This design was run with modified .lib files in place of the original ASAP7 PDK's. Gate delays, capacitances and power were changed (see the excerpt below), so these are not the results of the original ASAP7. The PDK's .lef, .gds and wire RC files are unchanged.

[config.mk]
export PLATFORM = asap7
export DESIGN_NAME = up_down_counter_nch
export DESIGN_NICKNAME = d
export VERILOG_FILES = /design/src/rtl/up_down_counter_nch.sv
export SDC_FILE = /design/constraint.sdc
export NUM_CORES = 1
export LEC_CHECK = 0
export ABC_CLOCK_PERIOD_IN_PS = 550
export BC_NLDM_LIB_FILES = /design/modified/asap7sc7p5t_AO_RVT_FF_nldm_211120.lib /design/modified/asap7sc7p5t_INVBUF_RVT_FF_nldm_220122.lib /design/modified/asap7sc7p5t_OA_RVT_FF_nldm_211120.lib /design/modified/asap7sc7p5t_SIMPLE_RVT_FF_nldm_211120.lib /design/modified/asap7sc7p5t_SEQ_RVT_FF_nldm_220123.lib
export BUFFER_PORTS_ARGS = -buffer_cell BUFx2_ASAP7_75t_R
export CORE_MARGIN = 1
export CORE_UTILIZATION = 55
export CORNER = BC
export DETAILED_ROUTE_END_ITERATION = 8
export PLACE_DENSITY_LB_ADDON = 0.2
export SYNTH_ARGS = -nofsm -noshare
export SYNTH_HDL_FRONTEND = slang
export SYNTH_SLANG_ARGS = --single-unit
[constraint.sdc]
# times in ps, capacitances in fF
create_clock -name clk_i -period 550 [get_ports clk_i]
set_clock_uncertainty 15 [all_clocks]
set_input_delay 55 -clock clk_i [delete_from_list [all_inputs] [get_ports clk_i]]
set_output_delay 55 -clock clk_i [all_outputs]
set_load 1 [all_outputs]
[src/rtl/up_down_counter_nch.sv]
// Bank of NCH independent up/down counters with per-channel step, load and clear.
// Each channel can wrap or saturate on overflow, and reports a terminal-count pulse and a sticky overflow flag.
module up_down_counter_nch #(
  parameter int unsigned WIDTH    = 8,
  parameter int unsigned NCH      = 4,
  parameter int unsigned STEP_W   = 4,
  parameter int unsigned SATURATE = 0
) (
  input  logic                    clk_i,
  input  logic                    rst_n_i,
  input  logic [NCH-1:0]          clr_i,
  input  logic [NCH-1:0]          load_i,
  input  logic [NCH*WIDTH-1:0]    load_val_i,
  input  logic [NCH-1:0]          en_i,
  input  logic [NCH-1:0]          up_down_i,
  input  logic [NCH*STEP_W-1:0]   step_i,
  output logic [NCH*WIDTH-1:0]    cntr_o,
  output logic [NCH-1:0]          tc_o,
  output logic [NCH-1:0]          ovf_o
);

  localparam int unsigned SUM_W = WIDTH + 1;

  for (genvar c = 0; c < NCH; c++) begin : g_ch
    logic [WIDTH-1:0] cnt_q;
    logic [WIDTH-1:0] cnt_d;
    logic             tc_q;
    logic             tc_d;
    logic             ovf_q;
    logic             ovf_d;
    logic [SUM_W-1:0] step_ext;
    logic [SUM_W-1:0] sum;

    // Next-state selection: clear beats load, load beats count, otherwise hold.
    always_comb begin
      step_ext = SUM_W'(step_i[c*STEP_W +: STEP_W]);
      if (up_down_i[c]) begin
        sum = SUM_W'(cnt_q) + step_ext;
      end else begin
        sum = SUM_W'(cnt_q) - step_ext;
      end

      cnt_d = cnt_q;
      tc_d  = 1'b0;
      ovf_d = ovf_q;

      if (clr_i[c]) begin
        cnt_d = '0;
        ovf_d = 1'b0;
      end else if (load_i[c]) begin
        cnt_d = load_val_i[c*WIDTH +: WIDTH];
      end else if (en_i[c]) begin
        cnt_d = sum[WIDTH-1:0];
        // The extra top bit is the carry when counting up, or the borrow when counting down.
        if (sum[WIDTH]) begin
          tc_d  = 1'b1;
          ovf_d = 1'b1;
          if (SATURATE != 0) begin
            cnt_d = up_down_i[c] ? {WIDTH{1'b1}} : {WIDTH{1'b0}};
          end
        end
      end
    end

    // Per-channel state registers.
    always_ff @(posedge clk_i or negedge rst_n_i) begin
      if (!rst_n_i) begin
        cnt_q <= '0;
        tc_q  <= 1'b0;
        ovf_q <= 1'b0;
      end else begin
        cnt_q <= cnt_d;
        tc_q  <= tc_d;
        ovf_q <= ovf_d;
      end
    end

    assign cntr_o[c*WIDTH +: WIDTH] = cnt_q;
    assign tc_o[c]                  = tc_q;
    assign ovf_o[c]                 = ovf_q;
  end

endmodule

[asap7_excerpts/config.mk]
# Some lines of asap7/config.mk
# A value set with ?= is a default, which the design's own settings replace.
export DONT_USE_CELLS          = *x1p*_ASAP7* *xp*_ASAP7*
export DONT_USE_CELLS          += SDF* ICG*
export IO_PLACER_H             ?= M4
export IO_PLACER_V             ?= M5
export PLACE_DENSITY ?= 0.60
export MIN_ROUTING_LAYER       ?= M2
export MIN_CLK_ROUTING_LAYER   ?= M4
export MAX_ROUTING_LAYER       ?= M7
[asap7_excerpts/tech.lef]
# Some lines of asap7/lef/asap7_tech_1x_201209.lef
LAYER M2
  TYPE ROUTING ;
  DIRECTION HORIZONTAL ;
  WIDTH 0.018 ;
  PITCH 0.045 0.036 ;
END M2
LAYER M3
  TYPE ROUTING ;
  DIRECTION VERTICAL ;
  PITCH 0.036 ;
  WIDTH 0.018 ;
END M3
LAYER M4
  TYPE ROUTING ;
  DIRECTION HORIZONTAL ;
  PITCH 0.048 ;
  WIDTH 0.024 ;
END M4
LAYER M5
  TYPE ROUTING ;
  DIRECTION VERTICAL ;
  PITCH 0.048 ;
  WIDTH 0.024 ;
END M5
LAYER M6
  TYPE ROUTING ;
  DIRECTION HORIZONTAL ;
  PITCH 0.064 ;
  WIDTH 0.032 ;
END M6
LAYER M7
  TYPE ROUTING ;
  DIRECTION VERTICAL ;
  PITCH 0.064 ;
  WIDTH 0.032 ;
  TYPE ROUTING ;
  DIRECTION VERTICAL ;
END M7
# Some lines of asap7/lef/asap7sc7p5t_28_R_1x_220121a.lef
SITE asap7sc7p5t
  CLASS CORE ;
  SIZE 0.054 BY 0.270 ;
END asap7sc7p5t
[asap7_excerpts/setRC.tcl]
# Some lines of asap7/setRC.tcl
# kohm/um and fF/um, for estimates until the routed wires are extracted.
set_layer_rc -layer M2 -resistance 4.62311E-02 -capacitance 1.84542E-01
set_layer_rc -layer M3 -resistance 3.63251E-02 -capacitance 1.53955E-01
set_layer_rc -layer M4 -resistance 2.03083E-02 -capacitance 1.89434E-01
set_layer_rc -layer M5 -resistance 1.93005E-02 -capacitance 1.71593E-01
set_layer_rc -layer M6 -resistance 1.18619E-02 -capacitance 1.76146E-01
set_layer_rc -layer M7 -resistance 1.25311E-02 -capacitance 1.47030E-01
set_wire_rc -signal -resistance 3.23151E-02 -capacitance 1.73323E-01
set_wire_rc -clock -resistance 5.13971E-02 -capacitance 1.44549E-01
[asap7_excerpts/modified/cells.lib]
/* modified .lib (not the original values) */
/* An excerpt, not the whole library; the values are the modified ones that the flow read. It holds,
   for a selection of cell families, the type with the most total area after synthesis (run 1). Some
   cells of the worst setup path after synthesis (run 1) are included. Delay tables are given for
   some arcs of that path, cut to the rows and columns near its slews and loads. Where several
   tables fit an arc's edges, the slowest sets its delay; tables that set no delay on this path are
   left out. The other tables are samples, cut to their first index points. Units and nominal
   conditions, the same in each file, are given once. Other cells, attributes and tables are
   omitted. */
/* /design/modified/asap7sc7p5t_AO_RVT_FF_nldm_211120.lib (modified) */
library (asap7sc7p5t_AO_RVT_FF_nldm_211120) {
  delay_model : table_lookup;
  capacitive_load_unit (1,ff);
  leakage_power_unit : "1pW";
  time_unit : "1ps";
  voltage_unit : "1V";
  input_threshold_pct_fall : 50;
  input_threshold_pct_rise : 50;
  nom_voltage : 0.77;
  output_threshold_pct_fall : 50;
  output_threshold_pct_rise : 50;
  slew_lower_threshold_pct_fall : 10;
  slew_lower_threshold_pct_rise : 10;
  slew_upper_threshold_pct_fall : 90;
  slew_upper_threshold_pct_rise : 90;
  lu_table_template (delay_template_7x7_x1) {
    variable_1 : input_net_transition;
    variable_2 : total_output_net_capacitance;
  }
  power_lut_template (power_template_7x7_x1) {
    variable_1 : input_transition_time;
    variable_2 : total_output_net_capacitance;
  }
  cell (AO21x1_ASAP7_75t_R) {
    area : 0.08748;
    leakage_power () {
      value : 83.6554;
    }
    pin (Y) {
      direction : output;
      function : "(A1 * A2) + (B)";
      internal_power () {
        related_pin : "B";
        when : "(!A1 * !A2)";
        rise_power (power_template_7x7_x1) {
          index_1 ("5, 10, 20");
          index_2 ("0.72, 1.44, 2.88");
          values ( \
            "0.0722465, 0.0756453, 0.0785929", \
            "0.0687776, 0.0715743, 0.0746251", \
            "0.0667464, 0.0692816, 0.0725035" \
          );
        }
      }
    }
    pin (A1) {
      direction : input;
      capacitance : 0.527007;
      rise_capacitance : 0.527007;
      fall_capacitance : 0.519857;
    }
    pin (A2) {
      direction : input;
      capacitance : 0.539047;
      rise_capacitance : 0.539047;
      fall_capacitance : 0.538901;
    }
    pin (B) {
      direction : input;
      capacitance : 0.539294;
      rise_capacitance : 0.532795;
      fall_capacitance : 0.539294;
    }
  }
  cell (AO221x1_ASAP7_75t_R) {
    area : 0.1458;
    pin (Y) {
      direction : output;
      function : "(A1 * A2) + (B1 * B2) + (C)";
      timing () {
        related_pin : "C";
        timing_sense : positive_unate;
        timing_type : combinational;
        when : "(A1 * !A2 * !B1 * !B2)";
        cell_rise (delay_template_7x7_x1) {
          index_1 ("5, 10");
          index_2 ("0.72, 1.44, 2.88");
          values ( \
            "19.0078, 22.1668, 27.8396", \
            "21.3075, 24.461, 30.1327" \
          );
        }
      }
    }
    pin (A1) {
      direction : input;
      capacitance : 0.445738;
      rise_capacitance : 0.439348;
      fall_capacitance : 0.445738;
    }
    pin (A2) {
      direction : input;
      capacitance : 0.41668;
      rise_capacitance : 0.414263;
      fall_capacitance : 0.41668;
    }
    pin (B1) {
      direction : input;
      capacitance : 0.48487;
      rise_capacitance : 0.484858;
      fall_capacitance : 0.48487;
    }
    pin (B2) {
      direction : input;
      capacitance : 0.456948;
      rise_capacitance : 0.456948;
      fall_capacitance : 0.452634;
    }
    pin (C) {
      direction : input;
      capacitance : 0.45425;
      rise_capacitance : 0.447685;
      fall_capacitance : 0.45425;
    }
  }
}
/* /design/modified/asap7sc7p5t_INVBUF_RVT_FF_nldm_220122.lib (modified) */
library (asap7sc7p5t_INVBUF_RVT_FF_nldm_211120) {
  lu_table_template (delay_template_7x7_x1) {
    variable_1 : input_net_transition;
    variable_2 : total_output_net_capacitance;
  }
  cell (BUFx2_ASAP7_75t_R) {
    area : 0.0729;
    leakage_power () {
      value : 56.5361;
    }
    pin (Y) {
      direction : output;
      function : "A";
      timing () {
        related_pin : "A";
        timing_sense : positive_unate;
        timing_type : combinational;
        cell_rise (delay_template_7x7_x1) {
          index_1 ("5, 10, 20");
          index_2 ("1.44, 2.88");
          values ( \
            "13.8596, 16.3575", \
            "15.525, 18.0165", \
            "18.4763, 20.9522" \
          );
        }
      }
    }
    pin (A) {
      direction : input;
      capacitance : 0.54819;
      rise_capacitance : 0.54819;
      fall_capacitance : 0.547871;
    }
  }
  cell (INVx1_ASAP7_75t_R) {
    area : 0.04374;
    leakage_power () {
      value : 23.4837;
    }
    pin (Y) {
      direction : output;
      function : "!A";
      timing () {
        related_pin : "A";
        timing_sense : negative_unate;
        timing_type : combinational;
        cell_rise (delay_template_7x7_x1) {
          index_1 ("40, 80");
          index_2 ("1.44, 2.88");
          values ( \
            "16.4632, 22.9415", \
            "22.2455, 30.8813" \
          );
        }
      }
    }
    pin (A) {
      direction : input;
      capacitance : 0.738413;
      rise_capacitance : 0.738372;
      fall_capacitance : 0.738413;
    }
  }
}
/* /design/modified/asap7sc7p5t_OA_RVT_FF_nldm_211120.lib (modified) */
library (asap7sc7p5t_OA_RVT_FF_nldm_211120) {
  lu_table_template (delay_template_7x7_x1) {
    variable_1 : input_net_transition;
    variable_2 : total_output_net_capacitance;
  }
  cell (OA211x2_ASAP7_75t_R) {
    area : 0.11664;
    leakage_power () {
      value : 88.9947;
    }
    pin (Y) {
      direction : output;
      function : "(A1 * B * C) + (A2 * B * C)";
    }
    pin (A1) {
      direction : input;
      capacitance : 0.487049;
      rise_capacitance : 0.482975;
      fall_capacitance : 0.487049;
    }
    pin (A2) {
      direction : input;
      capacitance : 0.513377;
      rise_capacitance : 0.51306;
      fall_capacitance : 0.513377;
    }
    pin (B) {
      direction : input;
      capacitance : 0.393315;
      rise_capacitance : 0.393315;
      fall_capacitance : 0.387262;
    }
    pin (C) {
      direction : input;
      capacitance : 0.402535;
      rise_capacitance : 0.402535;
      fall_capacitance : 0.395228;
    }
  }
  cell (OA222x2_ASAP7_75t_R) {
    area : 0.17496;
    pin (Y) {
      direction : output;
      function : "(A1 * B1 * C1) + (A1 * B1 * C2) + (A1 * B2 * C1) + (A1 * B2 * C2) + (A2 * B1 * C1) + (A2 * B1 * C2) + (A2 * B2 * C1) + (A2 * B2 * C2)";
      timing () {
        related_pin : "B2";
        timing_sense : positive_unate;
        timing_type : combinational;
        when : "(!A1 * A2 * !B1 * !C1 * C2)";
        cell_rise (delay_template_7x7_x1) {
          index_1 ("20, 40, 80");
          index_2 ("1.44, 2.88");
          values ( \
            "44.0083, 48.7233", \
            "50.0757, 54.8204", \
            "59.1435, 64.0293" \
          );
        }
      }
    }
    pin (A1) {
      direction : input;
      capacitance : 0.587563;
      rise_capacitance : 0.587388;
      fall_capacitance : 0.587563;
    }
    pin (A2) {
      direction : input;
      capacitance : 0.548425;
      rise_capacitance : 0.541335;
      fall_capacitance : 0.548425;
    }
    pin (B1) {
      direction : input;
      capacitance : 0.547315;
      rise_capacitance : 0.547315;
      fall_capacitance : 0.541139;
    }
    pin (B2) {
      direction : input;
      capacitance : 0.506322;
      rise_capacitance : 0.505104;
      fall_capacitance : 0.506322;
    }
    pin (C1) {
      direction : input;
      capacitance : 0.550474;
      rise_capacitance : 0.550474;
      fall_capacitance : 0.544019;
    }
    pin (C2) {
      direction : input;
      capacitance : 0.520424;
      rise_capacitance : 0.519505;
      fall_capacitance : 0.520424;
    }
  }
}
/* /design/modified/asap7sc7p5t_SIMPLE_RVT_FF_nldm_211120.lib (modified) */
library (asap7sc7p5t_SIMPLE_RVT_FF_nldm_250407) {
  lu_table_template (delay_template_7x7) {
    variable_1 : input_net_transition;
    variable_2 : total_output_net_capacitance;
  }
  power_lut_template (power_template_7x7) {
    variable_1 : input_transition_time;
    variable_2 : total_output_net_capacitance;
  }
  cell (AND2x2_ASAP7_75t_R) {
    area : 0.08748;
    cell_leakage_power : 71.2838;
    leakage_power () {
      value : 71.2838;
    }
    pin (Y) {
      direction : output;
      function : "(A * B)";
      timing () {
        related_pin : "A";
        timing_sense : positive_unate;
        timing_type : combinational;
        cell_rise (delay_template_7x7) {
          index_1 ("5, 10, 20");
          index_2 ("1.44, 2.88, 5.76");
          values ( \
            "16.1258, 18.887, 23.6501", \
            "17.2021, 19.9607, 24.7176", \
            "19.1231, 21.8963, 26.6672" \
          );
        }
      }
    }
    pin (A) {
      direction : input;
      capacitance : 0.684288;
      rise_capacitance : 0.684288;
      fall_capacitance : 0.670626;
    }
    pin (B) {
      direction : input;
      capacitance : 0.698183;
      rise_capacitance : 0.697128;
      fall_capacitance : 0.698183;
    }
  }
  cell (FAx1_ASAP7_75t_R) {
    area : 0.20412;
    cell_leakage_power : 141.067;
    leakage_power () {
      value : 141.067;
    }
    pin (CON) {
      direction : output;
      function : "(!A * !B) + (!A * !CI) + (!B * !CI)";
      timing () {
        related_pin : "B";
        timing_sense : negative_unate;
        timing_type : combinational;
        when : "(!A * CI)";
        cell_rise (delay_template_7x7) {
          index_1 ("5, 10, 20, 40");
          index_2 ("2.88, 5.76");
          values ( \
            "42.0755, 65.6323", \
            "44.3891, 68.0539", \
            "49.1949, 72.9938", \
            "59.1859, 83.0688" \
          );
        }
      }
    }
    pin (SN) {
      direction : output;
      function : "(A * B * !CI) + (A * !B * CI) + (!A * B * CI) + (!A * !B * !CI)";
    }
    pin (A) {
      direction : input;
      capacitance : 2.5541;
      rise_capacitance : 2.5541;
      fall_capacitance : 2.55175;
    }
    pin (B) {
      direction : input;
      capacitance : 2.80247;
      rise_capacitance : 2.79839;
      fall_capacitance : 2.80247;
    }
    pin (CI) {
      direction : input;
      capacitance : 2.06411;
      rise_capacitance : 2.0613;
      fall_capacitance : 2.06411;
    }
  }
  cell (NAND2x1_ASAP7_75t_R) {
    area : 0.08748;
    cell_leakage_power : 65.7205;
    leakage_power () {
      value : 65.7205;
    }
    pin (Y) {
      direction : output;
      function : "(!A) + (!B)";
      timing () {
        related_pin : "A";
        timing_sense : negative_unate;
        timing_type : combinational;
        cell_rise (delay_template_7x7) {
          index_1 ("20, 40, 80");
          index_2 ("0.72, 1.44");
          values ( \
            "20.1627, 24.0931", \
            "27.0477, 32.0991", \
            "37.1084, 43.7342" \
          );
        }
      }
    }
    pin (A) {
      direction : input;
      capacitance : 1.17609;
      rise_capacitance : 1.17609;
      fall_capacitance : 1.13939;
    }
    pin (B) {
      direction : input;
      capacitance : 1.1778;
      rise_capacitance : 1.17604;
      fall_capacitance : 1.1778;
    }
  }
  cell (NOR2x1_ASAP7_75t_R) {
    area : 0.08748;
    cell_leakage_power : 33.9459;
    leakage_power () {
      value : 33.9459;
    }
    pin (Y) {
      direction : output;
      function : "(!A * !B)";
      timing () {
        related_pin : "A";
        timing_sense : negative_unate;
        timing_type : combinational;
        cell_rise (delay_template_7x7) {
          index_1 ("5, 10, 20");
          index_2 ("0.72, 1.44");
          values ( \
            "8.58054, 10.9695", \
            "10.1218, 12.587", \
            "12.1074, 15.0466" \
          );
        }
      }
    }
    pin (A) {
      direction : input;
      capacitance : 1.18749;
      rise_capacitance : 1.1475;
      fall_capacitance : 1.18749;
    }
    pin (B) {
      direction : input;
      capacitance : 1.20357;
      rise_capacitance : 1.20357;
      fall_capacitance : 1.20143;
    }
  }
  cell (OR2x2_ASAP7_75t_R) {
    area : 0.08748;
    pin (Y) {
      direction : output;
      function : "(A) + (B)";
      timing () {
        related_pin : "B";
        timing_sense : positive_unate;
        timing_type : combinational;
        cell_rise (delay_template_7x7) {
          index_1 ("10, 20");
          index_2 ("1.44, 2.88, 5.76");
          values ( \
            "24.5201, 28.3434, 35.1006", \
            "29.0455, 32.8644, 39.6251" \
          );
        }
      }
    }
    pin (A) {
      direction : input;
      capacitance : 0.734872;
      rise_capacitance : 0.718734;
      fall_capacitance : 0.734872;
    }
    pin (B) {
      direction : input;
      capacitance : 0.732214;
      rise_capacitance : 0.732214;
      fall_capacitance : 0.731483;
    }
  }
  cell (OR3x1_ASAP7_75t_R) {
    area : 0.08748;
    cell_leakage_power : 45.8682;
    leakage_power () {
      value : 45.8682;
    }
    pin (Y) {
      direction : output;
      function : "(A) + (B) + (C)";
    }
    pin (A) {
      direction : input;
      capacitance : 0.83673;
      rise_capacitance : 0.83673;
      fall_capacitance : 0.835158;
    }
    pin (B) {
      direction : input;
      capacitance : 0.784879;
      rise_capacitance : 0.769869;
      fall_capacitance : 0.784879;
    }
    pin (C) {
      direction : input;
      capacitance : 0.827223;
      rise_capacitance : 0.810449;
      fall_capacitance : 0.827223;
    }
  }
  cell (TIEHIx1_ASAP7_75t_R) {
    area : 0.04374;
    cell_leakage_power : 0.838901;
    leakage_power () {
      value : 0.838901;
    }
    pin (H) {
      direction : output;
      function : "1";
    }
  }
  cell (XNOR2x2_ASAP7_75t_R) {
    area : 0.16038;
    cell_leakage_power : 95.7063;
    leakage_power () {
      value : 95.7063;
    }
    pin (Y) {
      direction : output;
      function : "(A * B) + (!A * !B)";
      timing () {
        related_pin : "B";
        timing_sense : negative_unate;
        timing_type : combinational;
        when : "!A";
        cell_fall (delay_template_7x7) {
          index_1 ("10, 20, 40");
          index_2 ("1.44, 2.88");
          values ( \
            "37.0945, 40.8236", \
            "39.8454, 43.5763", \
            "43.6512, 47.3478" \
          );
        }
      }
      internal_power () {
        related_pin : "B";
        rise_power (power_template_7x7) {
          index_1 ("5, 10");
          index_2 ("1.44, 2.88");
          values ( \
            "1.0122, 1.02817", \
            "1.00253, 1.01754" \
          );
        }
      }
    }
    pin (A) {
      direction : input;
      capacitance : 1.17964;
      rise_capacitance : 1.17265;
      fall_capacitance : 1.17964;
    }
    pin (B) {
      direction : input;
      capacitance : 1.10563;
      rise_capacitance : 1.10563;
      fall_capacitance : 1.00086;
    }
  }
}
/* /design/modified/asap7sc7p5t_SEQ_RVT_FF_nldm_220123.lib (modified) */
library (asap7sc7p5t_SEQ_RVT_FF_nldm_220123) {
  lu_table_template (delay_template_7x7) {
    variable_1 : input_net_transition;
    variable_2 : total_output_net_capacitance;
  }
  power_lut_template (passive_power_template_7x1) {
    variable_1 : input_transition_time;
  }
  cell (DFFASRHQNx1_ASAP7_75t_R) {
    area : 0.37908;
    leakage_power () {
      value : 150.63;
    }
    pin (QN) {
      direction : output;
      function : "IQN";
      timing () {
        related_pin : "CLK";
        timing_sense : non_unate;
        timing_type : rising_edge;
        cell_rise (delay_template_7x7) {
          index_1 ("5, 10, 20");
          index_2 ("0.72, 1.44");
          values ( \
            "67.6073, 74.0707", \
            "70.38, 76.8618", \
            "75.3352, 81.8178" \
          );
        }
      }
    }
    pin (CLK) {
      direction : input;
      capacitance : 0.56353;
      rise_capacitance : 0.56353;
      fall_capacitance : 0.563313;
      internal_power () {
        when : "(!D * !RESETN * !SETN * !QN)";
        rise_power (passive_power_template_7x1) {
          index_1 ("5, 10, 20");
          values ( \
            "0.28098, 0.276914, 0.272976" \
          );
        }
      }
    }
    pin (D) {
      direction : input;
      capacitance : 0.69824;
      rise_capacitance : 0.69824;
      fall_capacitance : 0.694972;
    }
    pin (RESETN) {
      direction : input;
      capacitance : 0.899258;
      rise_capacitance : 0.899258;
      fall_capacitance : 0.896339;
    }
    pin (SETN) {
      direction : input;
      capacitance : 1.3042;
      rise_capacitance : 1.30156;
      fall_capacitance : 1.3042;
    }
    ff (IQN,IQNN) {
      clear : "!SETN";
      clocked_on : "CLK";
      next_state : "!D";
      preset : "!RESETN";
    }
  }
}
The following results are with the modified .lib, not the original.
# Yosys cells after proc, flatten, opt, wreduce, memory -nomap -nowiden
# Cells that the tools add are included.
[totals]
n_memories = 0
romBits = 0
ram_bits = 0
output_inout_bits = 40
regBits = 40
wordCells = 88
latchBits = 0
[op_classes]
muxes = 48
n_reduce_logical = 16
shift = 0
add_sub_neg = 8
bitwise = 0
mul = 0
div = 0
order_cmp = 0
n_eq_ne = 4
[ops]
columns = ["operator", "count"]
rows = [
  ["$mux 8", 12],
  ["$add 8x4->9", 4],
  ["$mux 9", 4],
  ["$sub 8x4->9", 4],
  ["$mux 1", 32],
  ["$reduce_bool 2->1", 8],
  ["$reduce_and 3->1", 4],
  ["$reduce_bool 3->1", 4],
  ["$ne 2x2->1 const B", 4],
]

# Logic depth before layout (Yosys ltp)
# Gate-level depths: netlist (run 1).
[depth]
ltp_word = 6
mapped_depth = 11
mapped_depth_nobuf = 10

# Worst setup path after synthesis (run 1)
# No wires, ideal clock.
[synth_path]
path_type = "input -> register"
startpoint = "in up_down_i[2]"
endpoint = "reg g_ch[2].cnt_q[7]"
path_stages = 10
required_ps = 507.0
t_arrival_ps = 404.4
slack_ps = 102.6
path_buffers = 0
path_cell_list = "INVx1 -> NAND2x1 -> XNOR2x2 -> FAx1 -> FAx1 -> INVx1 -> OA222x2 -> OA211x2 -> OR2x2 -> AO221x1"
[synth_between]
elab_chain_len = 4
[synth_lines]
columns = ["item", "line", "rtl"]
rows = [
  ["from (decl)", "15", "input logic [NCH-1:0] up_down_i,"],
  ["$mux 9", "37", "if (up_down_i[c]) begin"],
  ["$mux 8", "52", "end else if (en_i[c]) begin"],
  ["$mux 8", "50", "end else if (load_i[c]) begin"],
  ["$mux 8", "47", "if (clr_i[c]) begin"],
  ["to (signal assigned)", "72", "cnt_q <= cnt_d;"],
  ["to (decl)", "25", "logic [WIDTH-1:0] cnt_q;"],
]
# Every way passes these cells. The select of a mux whose other input is x is not followed.
# A chain may end at the register's enable or synchronous reset.

# Worst setup path after layout (run 1)
[layout_path]
startpoint = "reg g_ch[1].cnt_q[0]"
endpoint = "reg g_ch[1].cnt_q[5]"
[layout_between]
elab_chain_len = 5
[layout_lines]
columns = ["item", "line"]
rows = [
  ["from (decl)", "25"],
  ["from (signal assigned)", "72"],
  ["$sub 8x4->9 or $add 8x4->9 (tied branches)", "40, 38"],
  ["$mux 9 *", "37"],
  ["$mux 8 *", "52"],
  ["$mux 8 *", "50"],
  ["$mux 8 *", "47"],
]
# Every way passes the cells marked *; elsewhere a longest branch is shown, timed or not. The select of a mux whose other input is x is not followed.

# Cells and area after synthesis (run 1), for the excerpt's cell types
[synth_cell_usage]
columns = ["cell", "count", "total_area_um2"]
rows = [
  ["DFFASRHQNx1", 40, 15.163],
  ["XNOR2x2", 36, 5.774],
  ["AO21x1", 49, 4.287],
  ["INVx1", 69, 3.018],
  ["OA211x2", 24, 2.799],
  ["AND2x2", 29, 2.537],
  ["BUFx2", 29, 2.114],
  ["FAx1", 8, 1.633],
  ["OR3x1", 18, 1.575],
  ["NAND2x1", 16, 1.400],
  ["NOR2x1", 16, 1.400],
  ["AO221x1", 9, 1.312],
  ["OR2x2", 8, 0.700],
  ["OA222x2", 2, 0.350],
  ["TIEHIx1", 1, 0.044],
  ["other types (22)", 130, 15.659],
  ["all cells", 484, 59.763],
]

# Worst setup path after synthesis (run 1), arc by arc
# No wires, ideal clock.
[synth_path_start]
path_type = "input -> register"
input_arrival_ps = 55.0
[synth_arcs]
columns = ["cell", "pins", "edge_in_out", "input_slew_ps", "fanout", "load_cap_fF", "arc_delay_ps", "out_arrival_ps"]
rows = [
  ["INVx1", "A -> Y", "rise -> fall", 0.0, 4, 4.55, 12.8, 67.8],
  ["NAND2x1", "A -> Y", "fall -> rise", 24.8, 1, 1.11, 24.1, 91.9],
  ["XNOR2x2", "B -> Y", "rise -> fall", 26.0, 1, 2.80, 44.5, 136.4],
  ["FAx1", "B -> CON", "fall -> rise", 17.4, 3, 4.12, 58.2, 194.6],
  ["FAx1", "B -> CON", "rise -> fall", 100.4, 2, 1.92, 58.1, 252.7],
  ["INVx1", "A -> Y", "fall -> rise", 72.7, 2, 2.05, 24.7, 277.4],
  ["OA222x2", "B2 -> Y", "rise -> rise", 30.4, 2, 2.05, 49.2, 326.6],
  ["OA211x2", "A1 -> Y", "rise -> rise", 21.2, 1, 0.73, 34.2, 360.8],
  ["OR2x2", "B -> Y", "rise -> rise", 12.5, 1, 0.45, 23.0, 383.8],
  ["AO221x1", "C -> Y", "rise -> rise", 8.6, 1, 0.70, 20.6, 404.4],
]
[synth_capture]
t_arrival_ps = 404.4
required_ps = 507.0
slack_ps = 102.6

The following results are with the modified .lib, not the original.
==> qor.yml, run 1 <==
syn_inst: 484
fp.dieW_um: 12.4
place_inst: 668
synthFlopType: "DFFASRHQNx1"
synth_top_area_share_pct: 25.4
power_density_mw_per_mm2: 4350
drtIter0Drc: 75
clkTransAtPathRegs_ps: 33
fp.dieH_um: 12.4
clockBufferDepth: 2
crit_chain: "INVx1, AND2x2, FAx1, FAx1, INVx1, MAJx2, MAJx2, XNOR2x2, AO21x1"
route.m4.wl_um: 138
die-area_um2: 154
wl_m3_um: 600
synth_area_leaders: "DFFASRHQNx1 (25%), XNOR2x2 (9.7%), AO21x1 (7.2%), INVx1 (5.1%), OA211x2 (4.7%)"
cts_tree: "built"
yosysWarningCount: 1
layout_common_cells: "BUFx2 (111), INVx1 (69), AO21x1 (49)"
ir_drop_v: 0.00222
fin_cells: 677
gp_congestion: 0.542
worstPathRequired_ps: 560
num_antenna_cells: 0
num-nets-final: 674
worstSetupPathType: "reg -> reg"
violations: "negative hold slack"
grt_use_total_pct: 9.72
max_freq_ghz: 2.24
vias: 4728
holdCritPathClass: "in -> async"
hpwl_um: 972
cts_setup_buffers: 0
htreeDepth: 2
leakage_nw: 29.9
drv_slew: 0
portBuffers: 105
cp_max_fo: 3
drive_above_1_share_pct: 42.8
period_needed_ps: 446
coreArea_um2: 106
ys_seq_area_share_pct: 25.4
setup_ws_ps: 104
async_reset_ff_share_pct: 100
synth_seq_cells: 40
grt_pass1_wl_um: 2010
grt_overflow_total: 0
ys_types: 37
dr.pass1.iters: 2
worst_setup_path_end_kind: "register"
area_growth_pct: 15.7
numCtsBuffers: 5
rsz0062_at_grt: "no"
wl_um: 1200
setup_viol: 0
syn_area_um2: 59.8
route.detailed.wl_per_inst_um: 1.78
avgSynthCellArea_um2: 0.123
critical-path-max-stage-delay_ps: 100
worst_pin_slew_ps: 182
clk_latency_ps: 45
grt_max_degree: 41
cts_num_sinks: 40
arrival_ps: 457
cap_violations: 0
grt_pass1_vias: 4686
wl_m2_um: 419
final_common_cell: "BUFx2"
tns_ps: 0
avgViaCountPerCell: 6.98
startpoint_type: "register"
whs_ps: -3.18
finalHoldViolations: 2
period_share_pct: 81.1
r2r_cells: 9
dp_slack_ps: 68.7
io-pin-count: 106
max-slew-margin-rel_pct: 43.2
crit_path_top_delay_cell: "DFFASRHQNx1"
status: "finished, violations left"
placementRows: 38
antenna_left: 0
initial_utilization_pct: 56.2
synth_area_leader_cell: "DFFASRHQNx1"
drc_errors: 0
cts_root_buf: "BUFx2"
==> through the flow <==
step | area, µm² | util [%] | power, mW
global placement | 68.4 | 64.3 | 0.244
CTS | 69.1 | 65.0 | 0.302
detailed placement | 68.4 | 64.3 | 0.247
finish | 69.1 | 65.0 | 0.301
global route | 69.1 | 65.0 | 0.313
floorplan | 61.5 | - | 0.219
==> worst paths after layout <==
| kind | end | from | slack (ps) |
|---|---|---|---|
| worst min-delay path | g_ch[3].cnt_q[3]$_DFFE_PN0P_ | rst_n_i | -3 |
| worst min register to register | g_ch[0].ovf_q$_DFFE_PN0P_ | g_ch[0].ovf_q$_DFFE_PN0P_ | 69 |
| min in group clk_i | g_ch[2].cnt_q[2]$_DFFE_PN0P_ | load_val_i[18] | 7 |
| max in group asynchronous | g_ch[1].cnt_q[2]$_DFFE_PN0P_ | rst_n_i | 468 |
| worst max register to register | g_ch[1].cnt_q[5]$_DFFE_PN0P_ | g_ch[1].cnt_q[0]$_DFFE_PN0P_ | 104 |
| worst max-delay path | g_ch[1].cnt_q[5]$_DFFE_PN0P_ | g_ch[1].cnt_q[0]$_DFFE_PN0P_ | 104 |
==> final cells by class <==
class	count	area [µm²]
clock buffer	7	0.598
sequential	40	15.2
fill	629	37.3
clock inverter	1	0.0729
multi-input combinational	338	38.6
timing repair buffer	106	7.73
tie	40	1.75
inverter	69	3.02
tap	76	2.22
==> sequential cells by signal, summed over array words and instances, names as in the netlist <==
register / count
g_ch.cnt_q: 32
g_ch.tc_q: 4
g_ch.ovf_q: 4
==> synth_stat cells (2+ instances only) <==
| cell | instances |
|---|---|
| NAND2x1 | 16 |
| OAI21x1 | 6 |
| OR2x2 | 8 |
| BUFx6f | 4 |
| AO22x1 | 3 |
| FAx1 | 8 |
| OA22x2 | 5 |
| AO211x2 | 3 |
| BUFx2 | 29 |
| OR3x1 | 18 |
| NOR3x1 | 3 |
| XOR2x2 | 5 |
| AO21x1 | 49 |
| AOI211x1 | 3 |
| AO221x1 | 9 |
| XNOR2x2 | 36 |
| NAND2x2 | 2 |
| BUFx3 | 3 |
| OR4x1 | 5 |
| OA222x2 | 2 |
| MAJx2 | 8 |
| AOI21x1 | 14 |
| OA21x2 | 18 |
| AND4x1 | 7 |
| XNOR2x1 | 2 |
| AND3x1 | 23 |
| DFFASRHQNx1 | 40 |
| AND2x2 | 29 |
| OR4x2 | 2 |
| INVx1 | 69 |
| NOR2x1 | 16 |
| AO32x1 | 11 |
| OA211x2 | 24 |
==> report_power, final <==
| group | leakage [nW] | switching, mW | internal [mW] | total (mW) |
|---|---|---|---|---|
| registers | 3.38 | 0.0171 | 0.0724 | 0.0895 |
| clock network | 0.290 | 0.0414 | 0.0146 | 0.0560 |
| logic | 26.2 | 0.0836 | 0.0717 | 0.155 |
==> worst max-delay path, delay by kind of cell (launching register included) <==
family	cells	cell delay [ps]
buffers and inverters	2	37
XOR/XNOR	1	32
AND/OR/NAND/NOR	1	21
AO/OA/AOI/OAI	1	20
adder cells (fa/ha/maj)	4	201
flip-flops	1	100
==> layer usage <==
| metal | share of wire (%) | track usage [%] | vias up |
|---|---|---|---|
| M6 | 0 | 0 | 0 |
| M2 | 35 | 20.5 | 2566 |
| M7 | 0 | 0 | - |
| M3 | 50 | 20.8 | 275 |
| M5 | 3.6 | 2.26 | 0 |
| M4 | 11 | 3.71 | 54 |
| M1 | - | - | 1833 |
==> timing repair <==
| action | 4_1_cts | 5_1_grt |
|---|---|---|
| hold endpoints to repair | 27 | 0 |
| hold buffers | 1 | 0 |
| gates resized for setup | 0 | 0 |
==> kinds of logic (layout without fill, tap and decap cells) <==
group           Yosys count  in the layout  share of synthesized area (%)
xor+xnor                 43             43                           11.6
buf+inv                 105            183                           10.0
compound gates          147            147                           27.7
fa+ha+maj                16             16                           4.49
flops                    40             40                           25.4
other cells               1             40                         0.0732
simple gates            132            132                           20.8
No activity file was read; power rests on OpenSTA's default activity.
==> inputs of run 2 (changes only) <==
ABC_CLOCK_PERIOD_IN_PS = 385   (was 550)
CORE_UTILIZATION = 51   (was 55)
clock period = 385 ps   (was 550 ps; I/O delays follow)
The following results are with the modified .lib, not the original.
==> run 2 against run 1 <==
Effect of this change: critical path type unchanged; via count rose by 7.0%; clock-buffer cell count fell by 2; die area rose by 6.6%; total power rose by 48%; cell count rose by 11%; the flow now finishes without violations; largest cell class unchanged.
==> qor.yml, run 2 (synthesis results as in run 1) <==
arrival_ps: 393
avgViaCountPerCell: 6.74
io-pin-count: 106
finalHoldViolations: 0
cap_violations: 0
multi_input_area_um2: 38.6
initial_utilization_pct: 52.8
max_freq_ghz: 2.61
drv_slew: 0
num-nets-final: 749
cts_tree: "built"
dp_slack_ps: -16.5
status: "finished, final reports clean"
place_inst: 724
leakage_nw: 34.1
clockBufferDepth: 2
ir_drop_v: 0.00247
fp.dieH_um: 12.8
cts_root_buf: "BUFx4"
holdCritPathClass: "in -> reg"
max-slew-margin-rel_pct: 70.9
finalInstanceArea_um2: 75.5
num_antenna_cells: 0
grt_pass1_wl_um: 2170
top_register: "g_ch.cnt_q"
grt_use_total_pct: 9.88
rsz0062_at_grt: "yes"
dr.pass1.iters: 3
final_common_cell: "BUFx2"
power_mw: 0.446
vias: 5061
largest_reg_flops: 32
area_growth_pct: 26.3
whs_ps: 2.56
fp.dieW_um: 12.8
numCtsBuffers: 5
dpl_cell_area_um2: 73.2
drc_errors: 0
grt_pass1_vias: 4993
hpwl_um: 1050
htreeDepth: 2
tns_ps: 0
cts_num_sinks: 40
setup_viol: 0
die-area_um2: 164
cp_max_fo: 6
wl_um: 1310
grt_overflow_total: 0
reg.largest.list: "g_ch.cnt_q x32, g_ch.ovf_q x4, g_ch.tc_q x4"
layout.area.seq_um2: 15.2
drtIter0Drc: 100
worst_setup_path_end_kind: "register"
route.detailed.wl_per_inst_um: 1.74
fin_cells: 751
grt_max_degree: 23
antenna_left: 0
final_util_pct: 66.7
fillers: 666
coreArea_um2: 113
clkTransAtPathRegs_ps: 20
power_density_mw_per_mm2: 5910
drive_above_1_share_pct: 49.0
period_needed_ps: 383
portBuffers: 105
startpoint_type: "register"
worstPathRequired_ps: 395
gp_congestion: 0.542
period_share_pct: 99.5
layout_common_cells: "BUFx2 (122), INVx1 (68), BUFx3 (57)"
placementRows: 39
clk_latency_ps: 46
worst_pin_slew_ps: 93.3
setup_ws_ps: 1.93
worstSetupPathType: "reg -> reg"
run 2: cell count changes in the layout (fill, tap and decap cells not counted), moves of 2 or more:
cell    delta
BUFx4f     -2
BUFx2     +11
BUFx6f     +2
BUFx4      +5
BUFx3     +57
run 2: worst paths after layout:
check	end	slack, ps	cells after the start	from
min	g_ch[0].cnt_q[6]$_DFFE_PN0P_	3	3	clr_i[0]
max in group asynchronous	g_ch[2].ovf_q$_DFFE_PN0P_	273	5	rst_n_i
max reg2reg	g_ch[1].tc_q$_DFF_PN0_	2	11	g_ch[1].cnt_q[0]$_DFFE_PN0P_
max	g_ch[1].tc_q$_DFF_PN0_	2	11	g_ch[1].cnt_q[0]$_DFFE_PN0P_
min in group asynchronous	g_ch[1].cnt_q[2]$_DFFE_PN0P_	4	4	rst_n_i
min reg2reg	g_ch[0].ovf_q$_DFFE_PN0P_	71	2	g_ch[0].ovf_q$_DFFE_PN0P_
run 2: layout make-up:
cell class                 count  area share [%]
multi-input combinational    338            51.1
sequential                    40            20.1
clock buffer                   5           0.676
inverter                      69            4.02
tap                           78            3.01
timing repair buffer         181            18.8
tie                           40            2.32
run 2: where the power goes:
| group | total [mW] | switching, mW | internal [mW] |
|---|---|---|---|
| sequential | 0.114 | 0.0106 | 0.103 |
| combinational | 0.259 | 0.141 | 0.119 |
| clock | 0.0728 | 0.0524 | 0.0205 |
| total | 0.446 | 0.204 | 0.243 |
run 2: metal layers:
metal / vias to the layer above / GRT usage, % / routed length, µm
M7: - / 0 / 0
M6: 0 / 0 / 0
M5: 0 / 2.51 / 47
M4: 59 / 3.30 / 128
M3: 278 / 21.7 / 678
M2: 2742 / 20.3 / 453
M1: 1982 / - / -
run 2: worst max-delay path, cell delays in order, from the launching register on:
cell and delay (ps):
DFFASRHQNx1 84, INVx1 17, AND2x2 21, FAx1 21
BUFx3 25, BUFx6f 15, AO21x1 24, OA211x2 44
OA22x2 40, BUFx3 20, NOR2x1 9, OA21x2 25
run 2: what timing repair did:
item / CTS / global route
setup buffers: 2 / 3
endpoints found under the setup margin: 8 / 12
pin swaps: 7 / 14
resized for setup: 0 / 1
hold buffers: 17 / 0
hold endpoints to repair: 53 / 0
